This design was run with modified .lib files in place of the original ASAP7 PDK's. Gate delays, capacitances and power were changed (see the excerpt below), so these are not the results of the original ASAP7. The PDK's .lef, .gds and wire RC files are unchanged.

==> src/rtl/common.svh <==
// Shared width definitions for the memory subsystem.
`ifndef COMMON_SVH
`define COMMON_SVH
`define ADDR_WIDTH 16
`define DATA_WIDTH 8
`define WORD_WIDTH 32
`endif

==> src/rtl/mem_arbiter.sv <==
// Two-port round-robin arbiter that serialises 1-4 byte big-endian word
// transfers onto a byte-wide memory with combinational read data.
`include "common.svh"

module mem_arbiter (
  input  logic                   i_clk,
  input  logic                   i_rst,
  input  logic                   i_p0_req,
  input  logic [`ADDR_WIDTH-1:0] i_p0_addr,
  input  logic [1:0]             i_p0_len,
  output logic [`WORD_WIDTH-1:0] o_p0_rdata,
  output logic                   o_p0_done,
  input  logic                   i_p1_req,
  input  logic                   i_p1_we,
  input  logic [`ADDR_WIDTH-1:0] i_p1_addr,
  input  logic [1:0]             i_p1_len,
  input  logic [`WORD_WIDTH-1:0] i_p1_wdata,
  output logic [`WORD_WIDTH-1:0] o_p1_rdata,
  output logic                   o_p1_done,
  output logic [`ADDR_WIDTH-1:0] o_mem_addr,
  output logic [`DATA_WIDTH-1:0] o_mem_data,
  output logic                   o_mem_write,
  input  logic [`DATA_WIDTH-1:0] i_mem_data,
  output logic                   o_busy,
  output logic                   o_owner
);

  typedef enum logic {IDLE, XFER} state_t;

  state_t                 state, state_nxt;
  logic [1:0]             cnt;
  logic                   last_owner;
  logic [`ADDR_WIDTH-1:0] lat_addr;
  logic [1:0]             lat_len;
  logic                   lat_we;
  logic [`WORD_WIDTH-1:0] lat_wdata;
  logic [`WORD_WIDTH-1:0] shadow;
  logic [`WORD_WIDTH-1:0] byte_word;
  logic                   elig0, elig1, grant, grant_port, last_byte;
  logic [4:0]             shift;

  always_comb begin
    elig0      = i_p0_req && !o_p0_done;
    elig1      = i_p1_req && !o_p1_done;
    grant      = 1'b0;
    grant_port = 1'b0;
    state_nxt  = state;
    last_byte  = (cnt == lat_len);
    if (state == IDLE) begin
      if (elig0 || elig1) begin
        grant      = 1'b1;
        grant_port = (elig0 && elig1) ? ~last_owner : elig1;
        state_nxt  = XFER;
      end
    end else if (last_byte) begin
      state_nxt = IDLE;
    end
  end

  // Byte cnt of an L-byte word sits at bit offset (L-1-cnt)*8.
  always_comb begin
    shift       = {lat_len - cnt, 3'b000};
    byte_word   = `WORD_WIDTH'(i_mem_data) << shift;
    o_busy      = (state == XFER);
    o_mem_write = 1'b0;
    o_mem_addr  = '0;
    o_mem_data  = '0;
    if (state == XFER) begin
      o_mem_write = lat_we;
      o_mem_addr  = lat_addr + {{(`ADDR_WIDTH-2){1'b0}}, cnt};
      o_mem_data  = lat_we ? lat_wdata[shift +: 8] : '0;
    end
  end

  // Read bytes gather in a shadow word so rdata only changes when a read completes.
  always_ff @(posedge i_clk or posedge i_rst) begin
    if (i_rst) begin
      state      <= IDLE;
      cnt        <= '0;
      last_owner <= 1'b1;
      o_owner    <= 1'b0;
      o_p0_done  <= 1'b0;
      o_p1_done  <= 1'b0;
      o_p0_rdata <= '0;
      o_p1_rdata <= '0;
      lat_addr   <= '0;
      lat_len    <= '0;
      lat_we     <= 1'b0;
      lat_wdata  <= '0;
      shadow     <= '0;
    end else begin
      state     <= state_nxt;
      o_p0_done <= 1'b0;
      o_p1_done <= 1'b0;
      if (grant) begin
        lat_addr   <= grant_port ? i_p1_addr : i_p0_addr;
        lat_len    <= grant_port ? i_p1_len : i_p0_len;
        lat_we     <= grant_port ? i_p1_we : 1'b0;
        lat_wdata  <= grant_port ? i_p1_wdata : '0;
        cnt        <= '0;
        o_owner    <= grant_port;
        last_owner <= grant_port;
        shadow     <= '0;
      end else if (state == XFER) begin
        cnt <= cnt + 2'd1;
        if (!lat_we) shadow <= shadow | byte_word;
        if (last_byte) begin
          if (o_owner) begin
            o_p1_done <= 1'b1;
            if (!lat_we) o_p1_rdata <= shadow | byte_word;
          end else begin
            o_p0_done <= 1'b1;
            if (!lat_we) o_p0_rdata <= shadow | byte_word;
          end
        end
      end
    end
  end

endmodule

==> config.mk <==
export PLATFORM = asap7
export DESIGN_NAME = mem_arbiter
export DESIGN_NICKNAME = d
export VERILOG_FILES = /design/src/rtl/mem_arbiter.sv
export VERILOG_INCLUDE_DIRS = /design/src /design/src/rtl
export SDC_FILE = /design/constraint.sdc
export NUM_CORES = 1
export LEC_CHECK = 0
export BUFFER_PORTS_ARGS = -buffer_cell BUFx3_ASAP7_75t_R
export CORE_UTILIZATION = 57
export CORNER = WC
export DETAILED_ROUTE_END_ITERATION = 10
export GPL_ROUTABILITY_DRIVEN = 1
export PLACE_DENSITY = 0.82
export SLEW_MARGIN = 20
export SYNTH_ARGS = -nofsm -noshare
export SYNTH_HDL_FRONTEND = slang
export SYNTH_SLANG_ARGS = --single-unit
export WC_NLDM_LIB_FILES = /design/modified/asap7sc7p5t_AO_RVT_SS_nldm_211120.lib /design/modified/asap7sc7p5t_INVBUF_RVT_SS_nldm_220122.lib /design/modified/asap7sc7p5t_OA_RVT_SS_nldm_211120.lib /design/modified/asap7sc7p5t_SIMPLE_RVT_SS_nldm_211120.lib /design/modified/asap7sc7p5t_SEQ_RVT_SS_nldm_220123.lib
==> constraint.sdc <==
# times in ps, capacitances in fF
create_clock -name i_clk -period 1005 [get_ports i_clk]
set_input_delay 50.25 -clock i_clk [delete_from_list [all_inputs] [get_ports i_clk]]
set_output_delay 50.25 -clock i_clk [all_outputs]
set_load 2 [all_outputs]
==> asap7_excerpts/config.mk <==
# From asap7/config.mk (excerpt)
# A value set with ?= is a default, which the design's own settings replace.
export DONT_USE_CELLS          = *x1p*_ASAP7* *xp*_ASAP7*
export DONT_USE_CELLS          += SDF* ICG*
export IO_PLACER_H             ?= M4
export IO_PLACER_V             ?= M5
export PLACE_DENSITY ?= 0.60
export MIN_ROUTING_LAYER       ?= M2
export MIN_CLK_ROUTING_LAYER   ?= M4
export MAX_ROUTING_LAYER       ?= M7
==> asap7_excerpts/tech.lef <==
# From asap7/lef/asap7_tech_1x_201209.lef (excerpt)
LAYER M2
  TYPE ROUTING ;
  DIRECTION HORIZONTAL ;
  WIDTH 0.018 ;
  PITCH 0.045 0.036 ;
END M2
LAYER M3
  TYPE ROUTING ;
  DIRECTION VERTICAL ;
  PITCH 0.036 ;
  WIDTH 0.018 ;
END M3
LAYER M4
  TYPE ROUTING ;
  DIRECTION HORIZONTAL ;
  PITCH 0.048 ;
  WIDTH 0.024 ;
END M4
LAYER M5
  TYPE ROUTING ;
  DIRECTION VERTICAL ;
  PITCH 0.048 ;
  WIDTH 0.024 ;
END M5
LAYER M6
  TYPE ROUTING ;
  DIRECTION HORIZONTAL ;
  PITCH 0.064 ;
  WIDTH 0.032 ;
END M6
LAYER M7
  TYPE ROUTING ;
  DIRECTION VERTICAL ;
  PITCH 0.064 ;
  WIDTH 0.032 ;
  TYPE ROUTING ;
  DIRECTION VERTICAL ;
END M7
# From asap7/lef/asap7sc7p5t_28_R_1x_220121a.lef (excerpt)
SITE asap7sc7p5t
  CLASS CORE ;
  SIZE 0.054 BY 0.270 ;
END asap7sc7p5t
==> asap7_excerpts/setRC.tcl <==
# From asap7/setRC.tcl (excerpt)
# Resistance in kohm and capacitance in fF, per um of wire. Final timing uses extracted values instead.
set_layer_rc -layer M2 -resistance 4.62311E-02 -capacitance 1.84542E-01
set_layer_rc -layer M3 -resistance 3.63251E-02 -capacitance 1.53955E-01
set_layer_rc -layer M4 -resistance 2.03083E-02 -capacitance 1.89434E-01
set_layer_rc -layer M5 -resistance 1.93005E-02 -capacitance 1.71593E-01
set_layer_rc -layer M6 -resistance 1.18619E-02 -capacitance 1.76146E-01
set_layer_rc -layer M7 -resistance 1.25311E-02 -capacitance 1.47030E-01
set_wire_rc -signal -resistance 3.23151E-02 -capacitance 1.73323E-01
set_wire_rc -clock -resistance 5.13971E-02 -capacitance 1.44549E-01
==> asap7_excerpts/modified/cells.lib <==
/* Modified .lib (not the original ASAP7 values) */
/* An excerpt, not the whole library; the values are the modified ones that the flow read. It holds,
   for a selection of cell families, the type with the most instances after synthesis. Some cells of
   the worst setup path after synthesis are included. Some of that path's arcs have their delay
   table, with only the index points near the path's slews and loads. Of an arc's conditions, only
   those that set its delay on the path are kept. Further tables are examples, with their first few
   index points only. Units and nominal conditions, the same in each file, are given once. Other
   cells, attributes and tables are omitted. */
/* /design/modified/asap7sc7p5t_AO_RVT_SS_nldm_211120.lib (modified) */
library (asap7sc7p5t_AO_RVT_SS_nldm_211120) {
  delay_model : table_lookup;
  capacitive_load_unit (1,ff);
  leakage_power_unit : "1pW";
  time_unit : "1ps";
  voltage_unit : "1V";
  nom_voltage : 0.63;
  lu_table_template (delay_template_7x7_x1) {
    variable_1 : input_net_transition;
    variable_2 : total_output_net_capacitance;
  }
  cell (AO21x1_ASAP7_75t_R) {
    area : 0.08748;
    leakage_power () {
      value : 1100.94;
    }
    pin (Y) {
      direction : output;
      function : "(A1 * A2) + (B)";
      timing () {
        related_pin : "A1";
        timing_sense : positive_unate;
        timing_type : combinational;
        cell_rise (delay_template_7x7_x1) {
          index_1 ("5, 10");
          index_2 ("0.72, 1.44");
          values ( \
            "18.1525, 22.0152", \
            "19.0814, 22.9464" \
          );
        }
      }
    }
    pin (A1) {
      direction : input;
      capacitance : 0.452765;
      rise_capacitance : 0.452765;
      fall_capacitance : 0.446213;
    }
    pin (A2) {
      direction : input;
      capacitance : 0.464862;
      rise_capacitance : 0.464652;
      fall_capacitance : 0.464862;
    }
    pin (B) {
      direction : input;
      capacitance : 0.465644;
      rise_capacitance : 0.4623;
      fall_capacitance : 0.465644;
    }
  }
}
/* /design/modified/asap7sc7p5t_INVBUF_RVT_SS_nldm_220122.lib (modified) */
library (asap7sc7p5t_INVBUF_RVT_SS_nldm_211120) {
  lu_table_template (delay_template_7x7_x1) {
    variable_1 : input_net_transition;
    variable_2 : total_output_net_capacitance;
  }
  power_lut_template (power_template_7x7_x1) {
    variable_1 : input_transition_time;
    variable_2 : total_output_net_capacitance;
  }
  cell (BUFx2_ASAP7_75t_R) {
    area : 0.0729;
    leakage_power () {
      value : 1188.12;
    }
    pin (Y) {
      direction : output;
      function : "A";
      timing () {
        related_pin : "A";
        timing_sense : positive_unate;
        timing_type : combinational;
        cell_fall (delay_template_7x7_x1) {
          index_1 ("40, 80");
          index_2 ("5.76, 11.52");
          values ( \
            "35.1846, 44.8002", \
            "43.0291, 52.7983" \
          );
        }
      }
      internal_power () {
        related_pin : "A";
        rise_power (power_template_7x7_x1) {
          index_1 ("5, 10, 20");
          index_2 ("1.44, 2.88, 5.76");
          values ( \
            "0.135565, 0.141739, 0.146571", \
            "0.133691, 0.139658, 0.144542", \
            "0.129567, 0.134624, 0.13978" \
          );
        }
      }
    }
    pin (A) {
      direction : input;
      capacitance : 0.481175;
      rise_capacitance : 0.481175;
      fall_capacitance : 0.481056;
    }
  }
  cell (INVx1_ASAP7_75t_R) {
    area : 0.04374;
    leakage_power () {
      value : 537.44;
    }
    pin (Y) {
      direction : output;
      function : "!A";
      timing () {
        related_pin : "A";
        timing_sense : negative_unate;
        timing_type : combinational;
        cell_fall (delay_template_7x7_x1) {
          index_1 ("80, 160");
          index_2 ("0.72, 1.44, 2.88");
          values ( \
            "22.0444, 29.352, 40.0653", \
            "29.8309, 39.9215, 54.6841" \
          );
        }
      }
    }
    pin (A) {
      direction : input;
      capacitance : 0.654006;
      rise_capacitance : 0.654006;
      fall_capacitance : 0.653267;
    }
  }
}
/* /design/modified/asap7sc7p5t_OA_RVT_SS_nldm_211120.lib (modified) */
library (asap7sc7p5t_OA_RVT_SS_nldm_211120) {
  lu_table_template (delay_template_7x7_x1) {
    variable_1 : input_net_transition;
    variable_2 : total_output_net_capacitance;
  }
  power_lut_template (power_template_7x7_x1) {
    variable_1 : input_transition_time;
    variable_2 : total_output_net_capacitance;
  }
  cell (OA21x2_ASAP7_75t_R) {
    area : 0.10206;
    leakage_power () {
      value : 2345.94;
    }
    pin (Y) {
      direction : output;
      function : "(A1 * B) + (A2 * B)";
      timing () {
        related_pin : "A1";
        timing_sense : positive_unate;
        timing_type : combinational;
        cell_rise (delay_template_7x7_x1) {
          index_1 ("5, 10, 20");
          index_2 ("1.44, 2.88, 5.76");
          values ( \
            "28.3855, 33.8395, 43.359", \
            "29.8247, 35.2863, 44.8089", \
            "33.0699, 38.5054, 48.0352" \
          );
        }
      }
      internal_power () {
        related_pin : "B";
        when : "(!A1 * A2)";
        rise_power (power_template_7x7_x1) {
          index_1 ("5, 10");
          index_2 ("1.44, 2.88");
          values ( \
            "0.17895, 0.186811", \
            "0.176446, 0.184031" \
          );
        }
      }
    }
    pin (A1) {
      direction : input;
      capacitance : 0.410404;
      rise_capacitance : 0.406665;
      fall_capacitance : 0.410404;
    }
    pin (A2) {
      direction : input;
      capacitance : 0.434339;
      rise_capacitance : 0.434339;
      fall_capacitance : 0.433716;
    }
    pin (B) {
      direction : input;
      capacitance : 0.425286;
      rise_capacitance : 0.425286;
      fall_capacitance : 0.420438;
    }
  }
}
/* /design/modified/asap7sc7p5t_SIMPLE_RVT_SS_nldm_211120.lib (modified) */
library (asap7sc7p5t_SIMPLE_RVT_SS_nldm_211120) {
  lu_table_template (delay_template_7x7_x1) {
    variable_1 : input_net_transition;
    variable_2 : total_output_net_capacitance;
  }
  cell (AND3x1_ASAP7_75t_R) {
    area : 0.08748;
    leakage_power () {
      value : 1040.38;
    }
    pin (Y) {
      direction : output;
      function : "(A * B * C)";
      timing () {
        related_pin : "C";
        timing_sense : positive_unate;
        timing_type : combinational;
        cell_fall (delay_template_7x7_x1) {
          index_1 ("20, 40");
          index_2 ("0.72, 1.44, 2.88, 5.76");
          values ( \
            "22.5974, 25.9295, 31.9862, 43.6", \
            "27.9508, 31.3083, 37.3784, 49.0456" \
          );
        }
      }
    }
    pin (A) {
      direction : input;
      capacitance : 0.587075;
      rise_capacitance : 0.585339;
      fall_capacitance : 0.587075;
    }
    pin (B) {
      direction : input;
      capacitance : 0.546912;
      rise_capacitance : 0.546912;
      fall_capacitance : 0.537123;
    }
    pin (C) {
      direction : input;
      capacitance : 0.546067;
      rise_capacitance : 0.546067;
      fall_capacitance : 0.534386;
    }
  }
  cell (FAx1_ASAP7_75t_R) {
    area : 0.20412;
    leakage_power () {
      value : 2270.52;
    }
    pin (CON) {
      direction : output;
      function : "(!A * !B) + (!A * !CI) + (!B * !CI)";
      timing () {
        related_pin : "CI";
        timing_sense : negative_unate;
        timing_type : combinational;
        when : "(!A * B)";
        cell_rise (delay_template_7x7_x1) {
          index_1 ("20, 40, 80");
          index_2 ("1.44, 2.88");
          values ( \
            "47.7671, 69.2217", \
            "54.6716, 76.3441", \
            "69.1636, 90.6052" \
          );
        }
      }
    }
    pin (SN) {
      direction : output;
      function : "(A * B * !CI) + (A * !B * CI) + (!A * B * CI) + (!A * !B * !CI)";
    }
    pin (A) {
      direction : input;
      capacitance : 1.68142;
      rise_capacitance : 1.68142;
      fall_capacitance : 1.67812;
    }
    pin (B) {
      direction : input;
      capacitance : 1.83977;
      rise_capacitance : 1.83875;
      fall_capacitance : 1.83977;
    }
    pin (CI) {
      direction : input;
      capacitance : 1.3961;
      rise_capacitance : 1.3915;
      fall_capacitance : 1.3961;
    }
  }
  cell (NAND2x1_ASAP7_75t_R) {
    area : 0.08748;
    leakage_power () {
      value : 948.507;
    }
    pin (Y) {
      direction : output;
      function : "(!A) + (!B)";
      timing () {
        related_pin : "A";
        timing_sense : negative_unate;
        timing_type : combinational;
        cell_rise (delay_template_7x7_x1) {
          index_1 ("5, 10");
          index_2 ("0.72, 1.44");
          values ( \
            "11.4731, 15.1111", \
            "12.7333, 16.4025" \
          );
        }
      }
    }
    pin (A) {
      direction : input;
      capacitance : 0.776915;
      rise_capacitance : 0.776915;
      fall_capacitance : 0.749633;
    }
    pin (B) {
      direction : input;
      capacitance : 0.776533;
      rise_capacitance : 0.776456;
      fall_capacitance : 0.776533;
    }
  }
  cell (NOR2x1_ASAP7_75t_R) {
    area : 0.08748;
    leakage_power () {
      value : 1068.5;
    }
    pin (Y) {
      direction : output;
      function : "(!A * !B)";
      timing () {
        related_pin : "A";
        timing_sense : negative_unate;
        timing_type : combinational;
        cell_rise (delay_template_7x7_x1) {
          index_1 ("5, 10, 20");
          index_2 ("0.72, 1.44, 2.88");
          values ( \
            "15.0603, 20.0824, 30.017", \
            "16.8229, 21.8823, 31.8577", \
            "19.8744, 24.9715, 35.0077" \
          );
        }
      }
    }
    pin (A) {
      direction : input;
      capacitance : 0.874391;
      rise_capacitance : 0.849176;
      fall_capacitance : 0.874391;
    }
    pin (B) {
      direction : input;
      capacitance : 0.888758;
      rise_capacitance : 0.888758;
      fall_capacitance : 0.887156;
    }
  }
  cell (OR2x2_ASAP7_75t_R) {
    area : 0.08748;
    leakage_power () {
      value : 2193.59;
    }
    pin (Y) {
      direction : output;
      function : "(A) + (B)";
      timing () {
        related_pin : "B";
        timing_sense : positive_unate;
        timing_type : combinational;
        cell_fall (delay_template_7x7_x1) {
          index_1 ("20, 40, 80");
          index_2 ("1.44, 2.88");
          values ( \
            "43.4503, 49.3127", \
            "50.4405, 56.2566", \
            "61.5232, 67.5995" \
          );
        }
      }
    }
    pin (A) {
      direction : input;
      capacitance : 0.449382;
      rise_capacitance : 0.441411;
      fall_capacitance : 0.449382;
    }
    pin (B) {
      direction : input;
      capacitance : 0.46248;
      rise_capacitance : 0.46248;
      fall_capacitance : 0.461524;
    }
  }
  cell (OR3x1_ASAP7_75t_R) {
    area : 0.08748;
    pin (Y) {
      direction : output;
      function : "(A) + (B) + (C)";
      timing () {
        related_pin : "B";
        timing_sense : positive_unate;
        timing_type : combinational;
        cell_fall (delay_template_7x7_x1) {
          index_1 ("10, 20, 40");
          index_2 ("0.72, 1.44");
          values ( \
            "48.7397, 54.9158", \
            "51.0937, 57.2761", \
            "55.9684, 62.1672" \
          );
        }
      }
    }
    pin (A) {
      direction : input;
      capacitance : 0.52172;
      rise_capacitance : 0.52172;
      fall_capacitance : 0.521017;
    }
    pin (B) {
      direction : input;
      capacitance : 0.485358;
      rise_capacitance : 0.479094;
      fall_capacitance : 0.485358;
    }
    pin (C) {
      direction : input;
      capacitance : 0.485853;
      rise_capacitance : 0.477365;
      fall_capacitance : 0.485853;
    }
  }
  cell (TIEHIx1_ASAP7_75t_R) {
    area : 0.04374;
    leakage_power () {
      value : 0.84639;
    }
    pin (H) {
      direction : output;
      function : "1";
    }
  }
  cell (XOR2x2_ASAP7_75t_R) {
    area : 0.16038;
    leakage_power () {
      value : 2501.56;
    }
    pin (Y) {
      direction : output;
      function : "(A * !B) + (!A * B)";
      timing () {
        related_pin : "A";
        timing_sense : positive_unate;
        timing_type : combinational;
        when : "!B";
        cell_rise (delay_template_7x7_x1) {
          index_1 ("5, 10");
          index_2 ("1.44, 2.88");
          values ( \
            "24.6214, 29.1723", \
            "25.7071, 30.2482" \
          );
        }
      }
    }
    pin (A) {
      direction : input;
      capacitance : 0.889618;
      rise_capacitance : 0.822682;
      fall_capacitance : 0.889618;
    }
    pin (B) {
      direction : input;
      capacitance : 0.946214;
      rise_capacitance : 0.946214;
      fall_capacitance : 0.93781;
    }
  }
}
/* /design/modified/asap7sc7p5t_SEQ_RVT_SS_nldm_220123.lib (modified) */
library (asap7sc7p5t_SEQ_RVT_SS_nldm_220123) {
  lu_table_template (delay_template_7x7) {
    variable_1 : input_net_transition;
    variable_2 : total_output_net_capacitance;
  }
  power_lut_template (passive_power_template_7x1) {
    variable_1 : input_transition_time;
  }
  cell (DFFASRHQNx1_ASAP7_75t_R) {
    area : 0.37908;
    leakage_power () {
      value : 3483.82;
    }
    pin (QN) {
      direction : output;
      function : "IQN";
      timing () {
        related_pin : "CLK";
        timing_sense : non_unate;
        timing_type : rising_edge;
        cell_fall (delay_template_7x7) {
          index_1 ("5, 10");
          index_2 ("0.72, 1.44");
          values ( \
            "80.3453, 89.6984", \
            "82.1774, 91.5516" \
          );
        }
      }
    }
    pin (CLK) {
      direction : input;
      capacitance : 0.377564;
      rise_capacitance : 0.377564;
      fall_capacitance : 0.377055;
      internal_power () {
        when : "(!D * !RESETN * !SETN * !QN)";
        rise_power (passive_power_template_7x1) {
          index_1 ("5, 10");
          values ( \
            "0.256844, 0.254942" \
          );
        }
      }
    }
    pin (D) {
      direction : input;
      capacitance : 0.459196;
      rise_capacitance : 0.459196;
      fall_capacitance : 0.453873;
    }
    pin (RESETN) {
      direction : input;
      capacitance : 0.612502;
      rise_capacitance : 0.612502;
      fall_capacitance : 0.609927;
    }
    pin (SETN) {
      direction : input;
      capacitance : 0.892977;
      rise_capacitance : 0.892977;
      fall_capacitance : 0.892533;
    }
    ff (IQN,IQNN) {
      clear : "!SETN";
      clocked_on : "CLK";
      next_state : "!D";
      preset : "!RESETN";
    }
  }
}
(results with the modified .lib)
# Yosys cells after proc, flatten, opt, wreduce, memory -nomap -nowiden
# Cells that the tools add are included.
classes:
  n_addsub: 3
  n_eq_ne: 2
  n_shift: 2
  muxes: 28
  bitwise_logic: 5
  reduce_logical: 10
op_table:
  columns: ["op", "n"]
  rows:
  - ["32-bit two-way mux", 4]
  - ["16-bit two-way mux", 2]
  - ["32-bit bitwise OR", 1]
  - ["32-bit by 6-bit indexed part select with 8-bit output", 1]
  - ["8-bit by 5-bit << shifter with 32-bit output", 1]
  - ["1-bit two-way mux", 17]
  - ["16-bit by 2-bit adder with 16-bit output", 1]
  - ["8-bit two-way mux", 2]
  - ["5-bit AND reduction", 2]
  - ["2-bit two-way mux", 3]
  - ["1-bit inverter", 4]
  - ["1-bit logical AND", 3]
  - ["2-bit by 1-bit adder with 2-bit output (second input constant)", 1]
  - ["2-bit == test", 1]
  - ["1-bit logical NOT", 2]
  - ["2-bit by 1-bit != test with 1-bit output (second input constant)", 1]
  - ["2-bit AND reduction", 1]
  - ["2-bit nonzero test", 1]
  - ["2-bit subtractor", 1]
  - ["1-bit logical OR", 1]
word_totals:
  ff_bits: 154
  input_bits: 81
  output_inout_bits: 93
  elab_cells: 63

# Logic depth before layout (Yosys ltp)
depth:
  depth_word: 7
  mapped_depth: 9
  ltp_nobuf: 6

# Least setup slack after synthesis
# OpenSTA, ideal clock, no wires.
synth_path:
  kind: "reg2out"
  from: "register cnt[0]"
  to: "output port o_mem_addr[14]"
  arrival_ps: 491.9
  required_ps: 954.8
  setup_slack_ps: 462.9
  path_stages_with_launch: 9
  n_path_buf: 2
  cell_sequence: "DFFASRHQNx1 -> BUFx2 -> OR2x2 -> FAx1 -> INVx1 -> OR5x1 -> BUFx2 -> OR3x1 -> AND3x1"
synth_between:
  elab_chain_cells: 2
synth_lines:
  columns: ["item", "line_no", "text"]
  rows:
  - ["start, declared", "mem_arbiter.sv:31", "logic [1:0] cnt;"]
  - ["start signal, assigned", "mem_arbiter.sv:105", "cnt <= cnt + 2'd1;"]
  - ["16-bit by 2-bit adder with 16-bit output", "mem_arbiter.sv:70", "o_mem_addr = lat_addr + {{(`ADDR_WIDTH-2){1'b0}}, cnt};"]
  - ["16-bit two-way mux", "mem_arbiter.sv:68", "if (state == XFER) begin"]
  - ["end, declared", "mem_arbiter.sv:20", "output logic [`ADDR_WIDTH-1:0] o_mem_addr,"]
# Every way passes these cells.

# Worst setup path after layout
layout_path:
  from: "register cnt[0]"
  to: "output port o_mem_addr[8]"
# The elaborated chain is that of the path after synthesis.

# Cells and area after synthesis, for the excerpt's cell types
synth_cell_usage:
  columns: ["cell", "n", "total_area_um2"]
  rows:
  - ["INVx1", 155, 6.780]
  - ["DFFASRHQNx1", 154, 58.378]
  - ["BUFx2", 115, 8.384]
  - ["OA21x2", 85, 8.675]
  - ["NAND2x1", 69, 6.036]
  - ["AO21x1", 63, 5.511]
  - ["AND3x1", 29, 2.537]
  - ["OR2x2", 24, 2.100]
  - ["OR3x1", 22, 1.925]
  - ["NOR2x1", 4, 0.350]
  - ["XOR2x2", 3, 0.481]
  - ["FAx1", 1, 0.204]
  - ["TIEHIx1", 1, 0.044]
  - ["types not in the excerpt (15)", 160, 19.027]
  - ["total", 885, 120.431]

# Slew, load and delay along the worst setup path after synthesis
# OpenSTA, ideal clock, no wires.
synth_path_start:
  kind: "reg2out"
  launch_clock_arrival_ps: 0.0
synth_path_arcs:
  columns: ["cell", "arc", "edge_in_out", "input_slew_ps", "fanout", "output_load_fF", "cell_delay_ps"]
  rows:
  - ["DFFASRHQNx1", "CLK -> QN", "rise -> fall", 0.0, 2, 1.42, 87.6]
  - ["BUFx2", "A -> Y", "fall -> fall", 44.6, 10, 5.92, 36.3]
  - ["OR2x2", "B -> Y", "fall -> fall", 24.6, 1, 1.40, 44.9]
  - ["FAx1", "CI -> CON", "fall -> rise", 20.3, 4, 2.32, 60.9]
  - ["INVx1", "A -> Y", "rise -> fall", 118.9, 5, 2.60, 44.7]
  - ["OR5x1", "E -> Y", "fall -> fall", 48.7, 4, 2.15, 101.4]
  - ["BUFx2", "A -> Y", "fall -> fall", 46.8, 10, 6.05, 37.0]
  - ["OR3x1", "B -> Y", "fall -> fall", 25.0, 1, 0.53, 50.7]
  - ["AND3x1", "C -> Y", "fall -> fall", 20.2, 1, 2.00, 28.3]
synth_path_end:
  arrival_ps: 491.9
  required_ps: 954.7
  setup_slack_ps: 462.9

(results with the modified .lib)
==> impl_metrics.ini <==
[outcome]
status = completed

[run]
maxCapViolCount = 0

[sta]
final_max_slew_viol_count = 0
timing.clock.skew_ps = 8.37
setup_viol_count_final = 0
hold_violations = 0
timing.max_slew.rel_slack_pct = 31.5
period_minus_slack_ps = 737
final_min_period_over_clock_period_pct = 73.4
worstMarginPinSlew_ps = 219
grt_setup_unrepaired = false
max_freq_mhz = 1360
setup_tns_ps = 0

[clock_network]
cts_max_path_buffers = 2
clkLatencyLatePin_ps = 79
post_cts_resized = 0
cts_setup_buffers = 0
tritoncts_num_sinks = 154
cts_h_tree_depth = 4
clkSlewWorstSetupHoldPaths_ps = 15
cts_buffers = 17
cts_tree = done
root_buffer = BUFx4_ASAP7_75t_R

[detailed_routing]
num_vias = 8502
drt-m2-wl_microns = 869
m4RoutedLength_microns = 254
drt_iter0_drc = 181
via_density_per_instance = 6.61
routed_wire_length_per_instance_microns = 1.85
drtAntennaViolNets = 0
finalWirelength_microns = 2390
wl_m3_microns = 1160
post-route-drc-count = 0
drt_pre_antenna_iters = 4

[die]
initial_utilization_pct = 58.2
die_height_microns = 16.5
placementRows = 53
boundaryPins = 174
die_area_sq_um = 273
floorplan.die.width_microns = 16.5
placeableCoreArea_sq_um = 207

[worst_setup_path]
path_buf_inv = 2
critPathRequiredTime_ps = 955
start_kind = flip-flop
timing.critical_path.cells = OR2x2 -> FAx1 -> INVx1 -> OR5x1 -> OR3x1 -> AND3x1 -> BUFx3
critical-path-max-stage-delay_ps = 154
criticalPathCategory = reg -> out
timing.critical_path.arrival_ps = 687
cp_slowest_cell = OR5x1_ASAP7_75t_R
end_kind = primary output
critPathMaxFanout = 13
critical_path.top_delay_family = simple AND/OR/NAND/NOR gates

[layout]
fillers = 1067
insertedDiodeCount = 0
area_growth_pct = 21.1
final_layout_size_suffix_gt1_share_pct = 34.4
ff_latch_area_sq_um = 58.4
area_occupied_by_multi_input_gates_sq_um = 44.6
post-route-util_pct = 70.4
stdcell_area_sq_um = 146
nNetsFinal = 1250

[power_and_ir_drop]
sw_frac_of_total_pct = 31.9
leakage_nw = 1060
p_sw_uw = 314
share_seq_of_total_power_pct = 35.8
p_int_uw = 669
pwr-share-clk_pct = 12.4
peakVddDrop_mv = 2.06
combPwrFrac_pct = 51.8
power_density_nw_per_um2 = 6750

[logic_synthesis]
ys_seq_area_share_pct = 48.5
yosys.area.top_type = DFFASRHQNx1_ASAP7_75t_R
synth.cells.most_frequent = 155 x INVx1_ASAP7_75t_R, 154 x DFFASRHQNx1_ASAP7_75t_R, 115 x BUFx2_ASAP7_75t_R, 85 x OA21x2_ASAP7_75t_R, 69 x NAND2x1_ASAP7_75t_R
yosysUniqueCellTypes = 28
most_used_dff_post_synth = DFFASRHQNx1_ASAP7_75t_R
synthesis.yosys.warnings = 1
postSynthAreaPerCell_sq_um = 0.136
synth_largest_type_area_fraction_pct = 48.5
syn_inst = 885
synth_async_sr_flop_share_pct = 100
post_synth_instance_area_sq_um = 120
synth.area.top_cells = DFFASRHQNx1_ASAP7_75t_R 48%, OA21x2_ASAP7_75t_R 7.2%, BUFx2_ASAP7_75t_R 7.0%, INVx1_ASAP7_75t_R 5.6%, NAND2x1_ASAP7_75t_R 5.0%
synth_seq_cells = 154
synthMostInstantiatedCell = INVx1_ASAP7_75t_R

[global_route]
first_global_vias = 7762
groute.usage.overall_pct = 10.5
grt_max_degree = 115
grt_pass1_wl_microns = 3800
overflow = 0

[placed_design]
dpl-instance-area_sq_um = 136
io_buffer_count = 173
global_placement_routability_congestion = 0.573
dp_hpwl_microns = 1640

[worst_hold_path]
min_path_type = in -> reg
==> cell type report <==
class                   count  share of cell area, %
flip-flops and latches    154                   40.0
multi-input cells         435                   30.6
repair buffers            251                   14.5
inverters                 155                   4.68
tie cells                 154                   4.62
clock buffers              22                   2.88
well taps                 106                   2.12
clock inverters            10                  0.550
==> per-layer routing <==
layer	GRT usage, %	up-vias
M1	-	3203
M2	24.5	4596
M3	20.5	588
M4	3.47	111
M5	3.45	2
M6	0	2
M7	0	-
==> worst reg2reg max path: cells and delay by family (launching register included) <==
kind | cells | stage delay, ps
AND/OR/NAND/NOR | 3 | 229
buffers and inverters | 2 | 94
AO/OA/AOI/OAI | 1 | 32
flip-flops | 1 | 86
==> cell families after synthesis <==
group | count (synthesis) | synth area share (%)
buf+inv | 295 | 14.5
simple gates | 167 | 12.4
other cells | 1 | 0.0363
xor+xnor | 5 | 0.666
compound gates | 262 | 23.8
flops | 154 | 48.5
fa+ha+maj | 1 | 0.169
==> cell usage in the layout, fill, tap and decap left out, types with 2 or more instances in the layout <==
master and instances:
BUFx3_ASAP7_75t_R 179, INVx1_ASAP7_75t_R 154, DFFASRHQNx1_ASAP7_75t_R 154, TIEHIx1_ASAP7_75t_R 154
OA21x2_ASAP7_75t_R 85, NAND2x1_ASAP7_75t_R 69, BUFx2_ASAP7_75t_R 69, AO21x1_ASAP7_75t_R 63
AO22x1_ASAP7_75t_R 41, AND3x1_ASAP7_75t_R 29, OR2x2_ASAP7_75t_R 24, AOI21x1_ASAP7_75t_R 23
OR3x1_ASAP7_75t_R 22, OAI21x1_ASAP7_75t_R 21, AOI22x1_ASAP7_75t_R 19, BUFx10_ASAP7_75t_R 18
AO32x1_ASAP7_75t_R 8, AND2x2_ASAP7_75t_R 7, INVx4_ASAP7_75t_R 6, INVx3_ASAP7_75t_R 5
NOR2x1_ASAP7_75t_R 4, OR5x1_ASAP7_75t_R 4, AND5x1_ASAP7_75t_R 4, BUFx6f_ASAP7_75t_R 4
XOR2x2_ASAP7_75t_R 3, OR4x1_ASAP7_75t_R 3, XNOR2x2_ASAP7_75t_R 2, BUFx8_ASAP7_75t_R 2
==> through the flow <==
| step | power (mW) | hold WS [ps] | instances | setup slack [ps] |
|---|---|---|---|---|
| after floorplan | 0.823 | 52.8 | 1038 | 214 |
| after detailed placement | 0.860 | 69.1 | 1187 | 356 |
| final | 0.984 | 3.22 | 1287 | 268 |
| after CTS | 0.985 | 1.56 | 1271 | 272 |
| after global placement | 0.854 | 68.9 | 1185 | 366 |
| after global routing | 1.02 | -0.263 | 1287 | 244 |
==> what timing repair did <==
item | in CTS | in global routing
hold buffers | 52 | 16
setup endpoints to repair | 0 | 0
endpoints found under the hold margin | 90 | 16
==> registers in the layout (all words and copies together), names as in the netlist, 2 cells and up <==
signal / count
cnt: 2
lat_wdata: 32
lat_len: 2
o_p0_rdata: 32
lat_addr: 16
shadow: 32
o_p1_rdata: 32
==> path summary, 6_finish.rpt <==
path                       depth (start not counted)  slack (ps)           start             end
max in group asynchronous                          4         842           i_rst          o_busy
setup / recovery                                   7         268          cnt[0]   o_mem_addr[8]
min in group asynchronous                          3          10           i_rst       shadow[5]
hold / removal                                     3           3  i_p1_wdata[25]   lat_wdata[25]
setup reg to reg                                   6         532          o_busy  o_p0_rdata[22]
hold reg to reg                                    1          83     lat_addr[0]     lat_addr[0]
==> power by group through the flow <==
stage | Sequential, mW | Clock [mW] | Combinational [mW]
2_1_floorplan | 0.346 | 0 | 0.477
3_3_place_gp | 0.353 | 0 | 0.501
3_5_place_dp | 0.354 | 0 | 0.506
4_1_cts | 0.352 | 0.123 | 0.510
5_1_grt | 0.356 | 0.127 | 0.534
6_report | 0.352 | 0.122 | 0.510
Power figures use the tool's default switching activity.
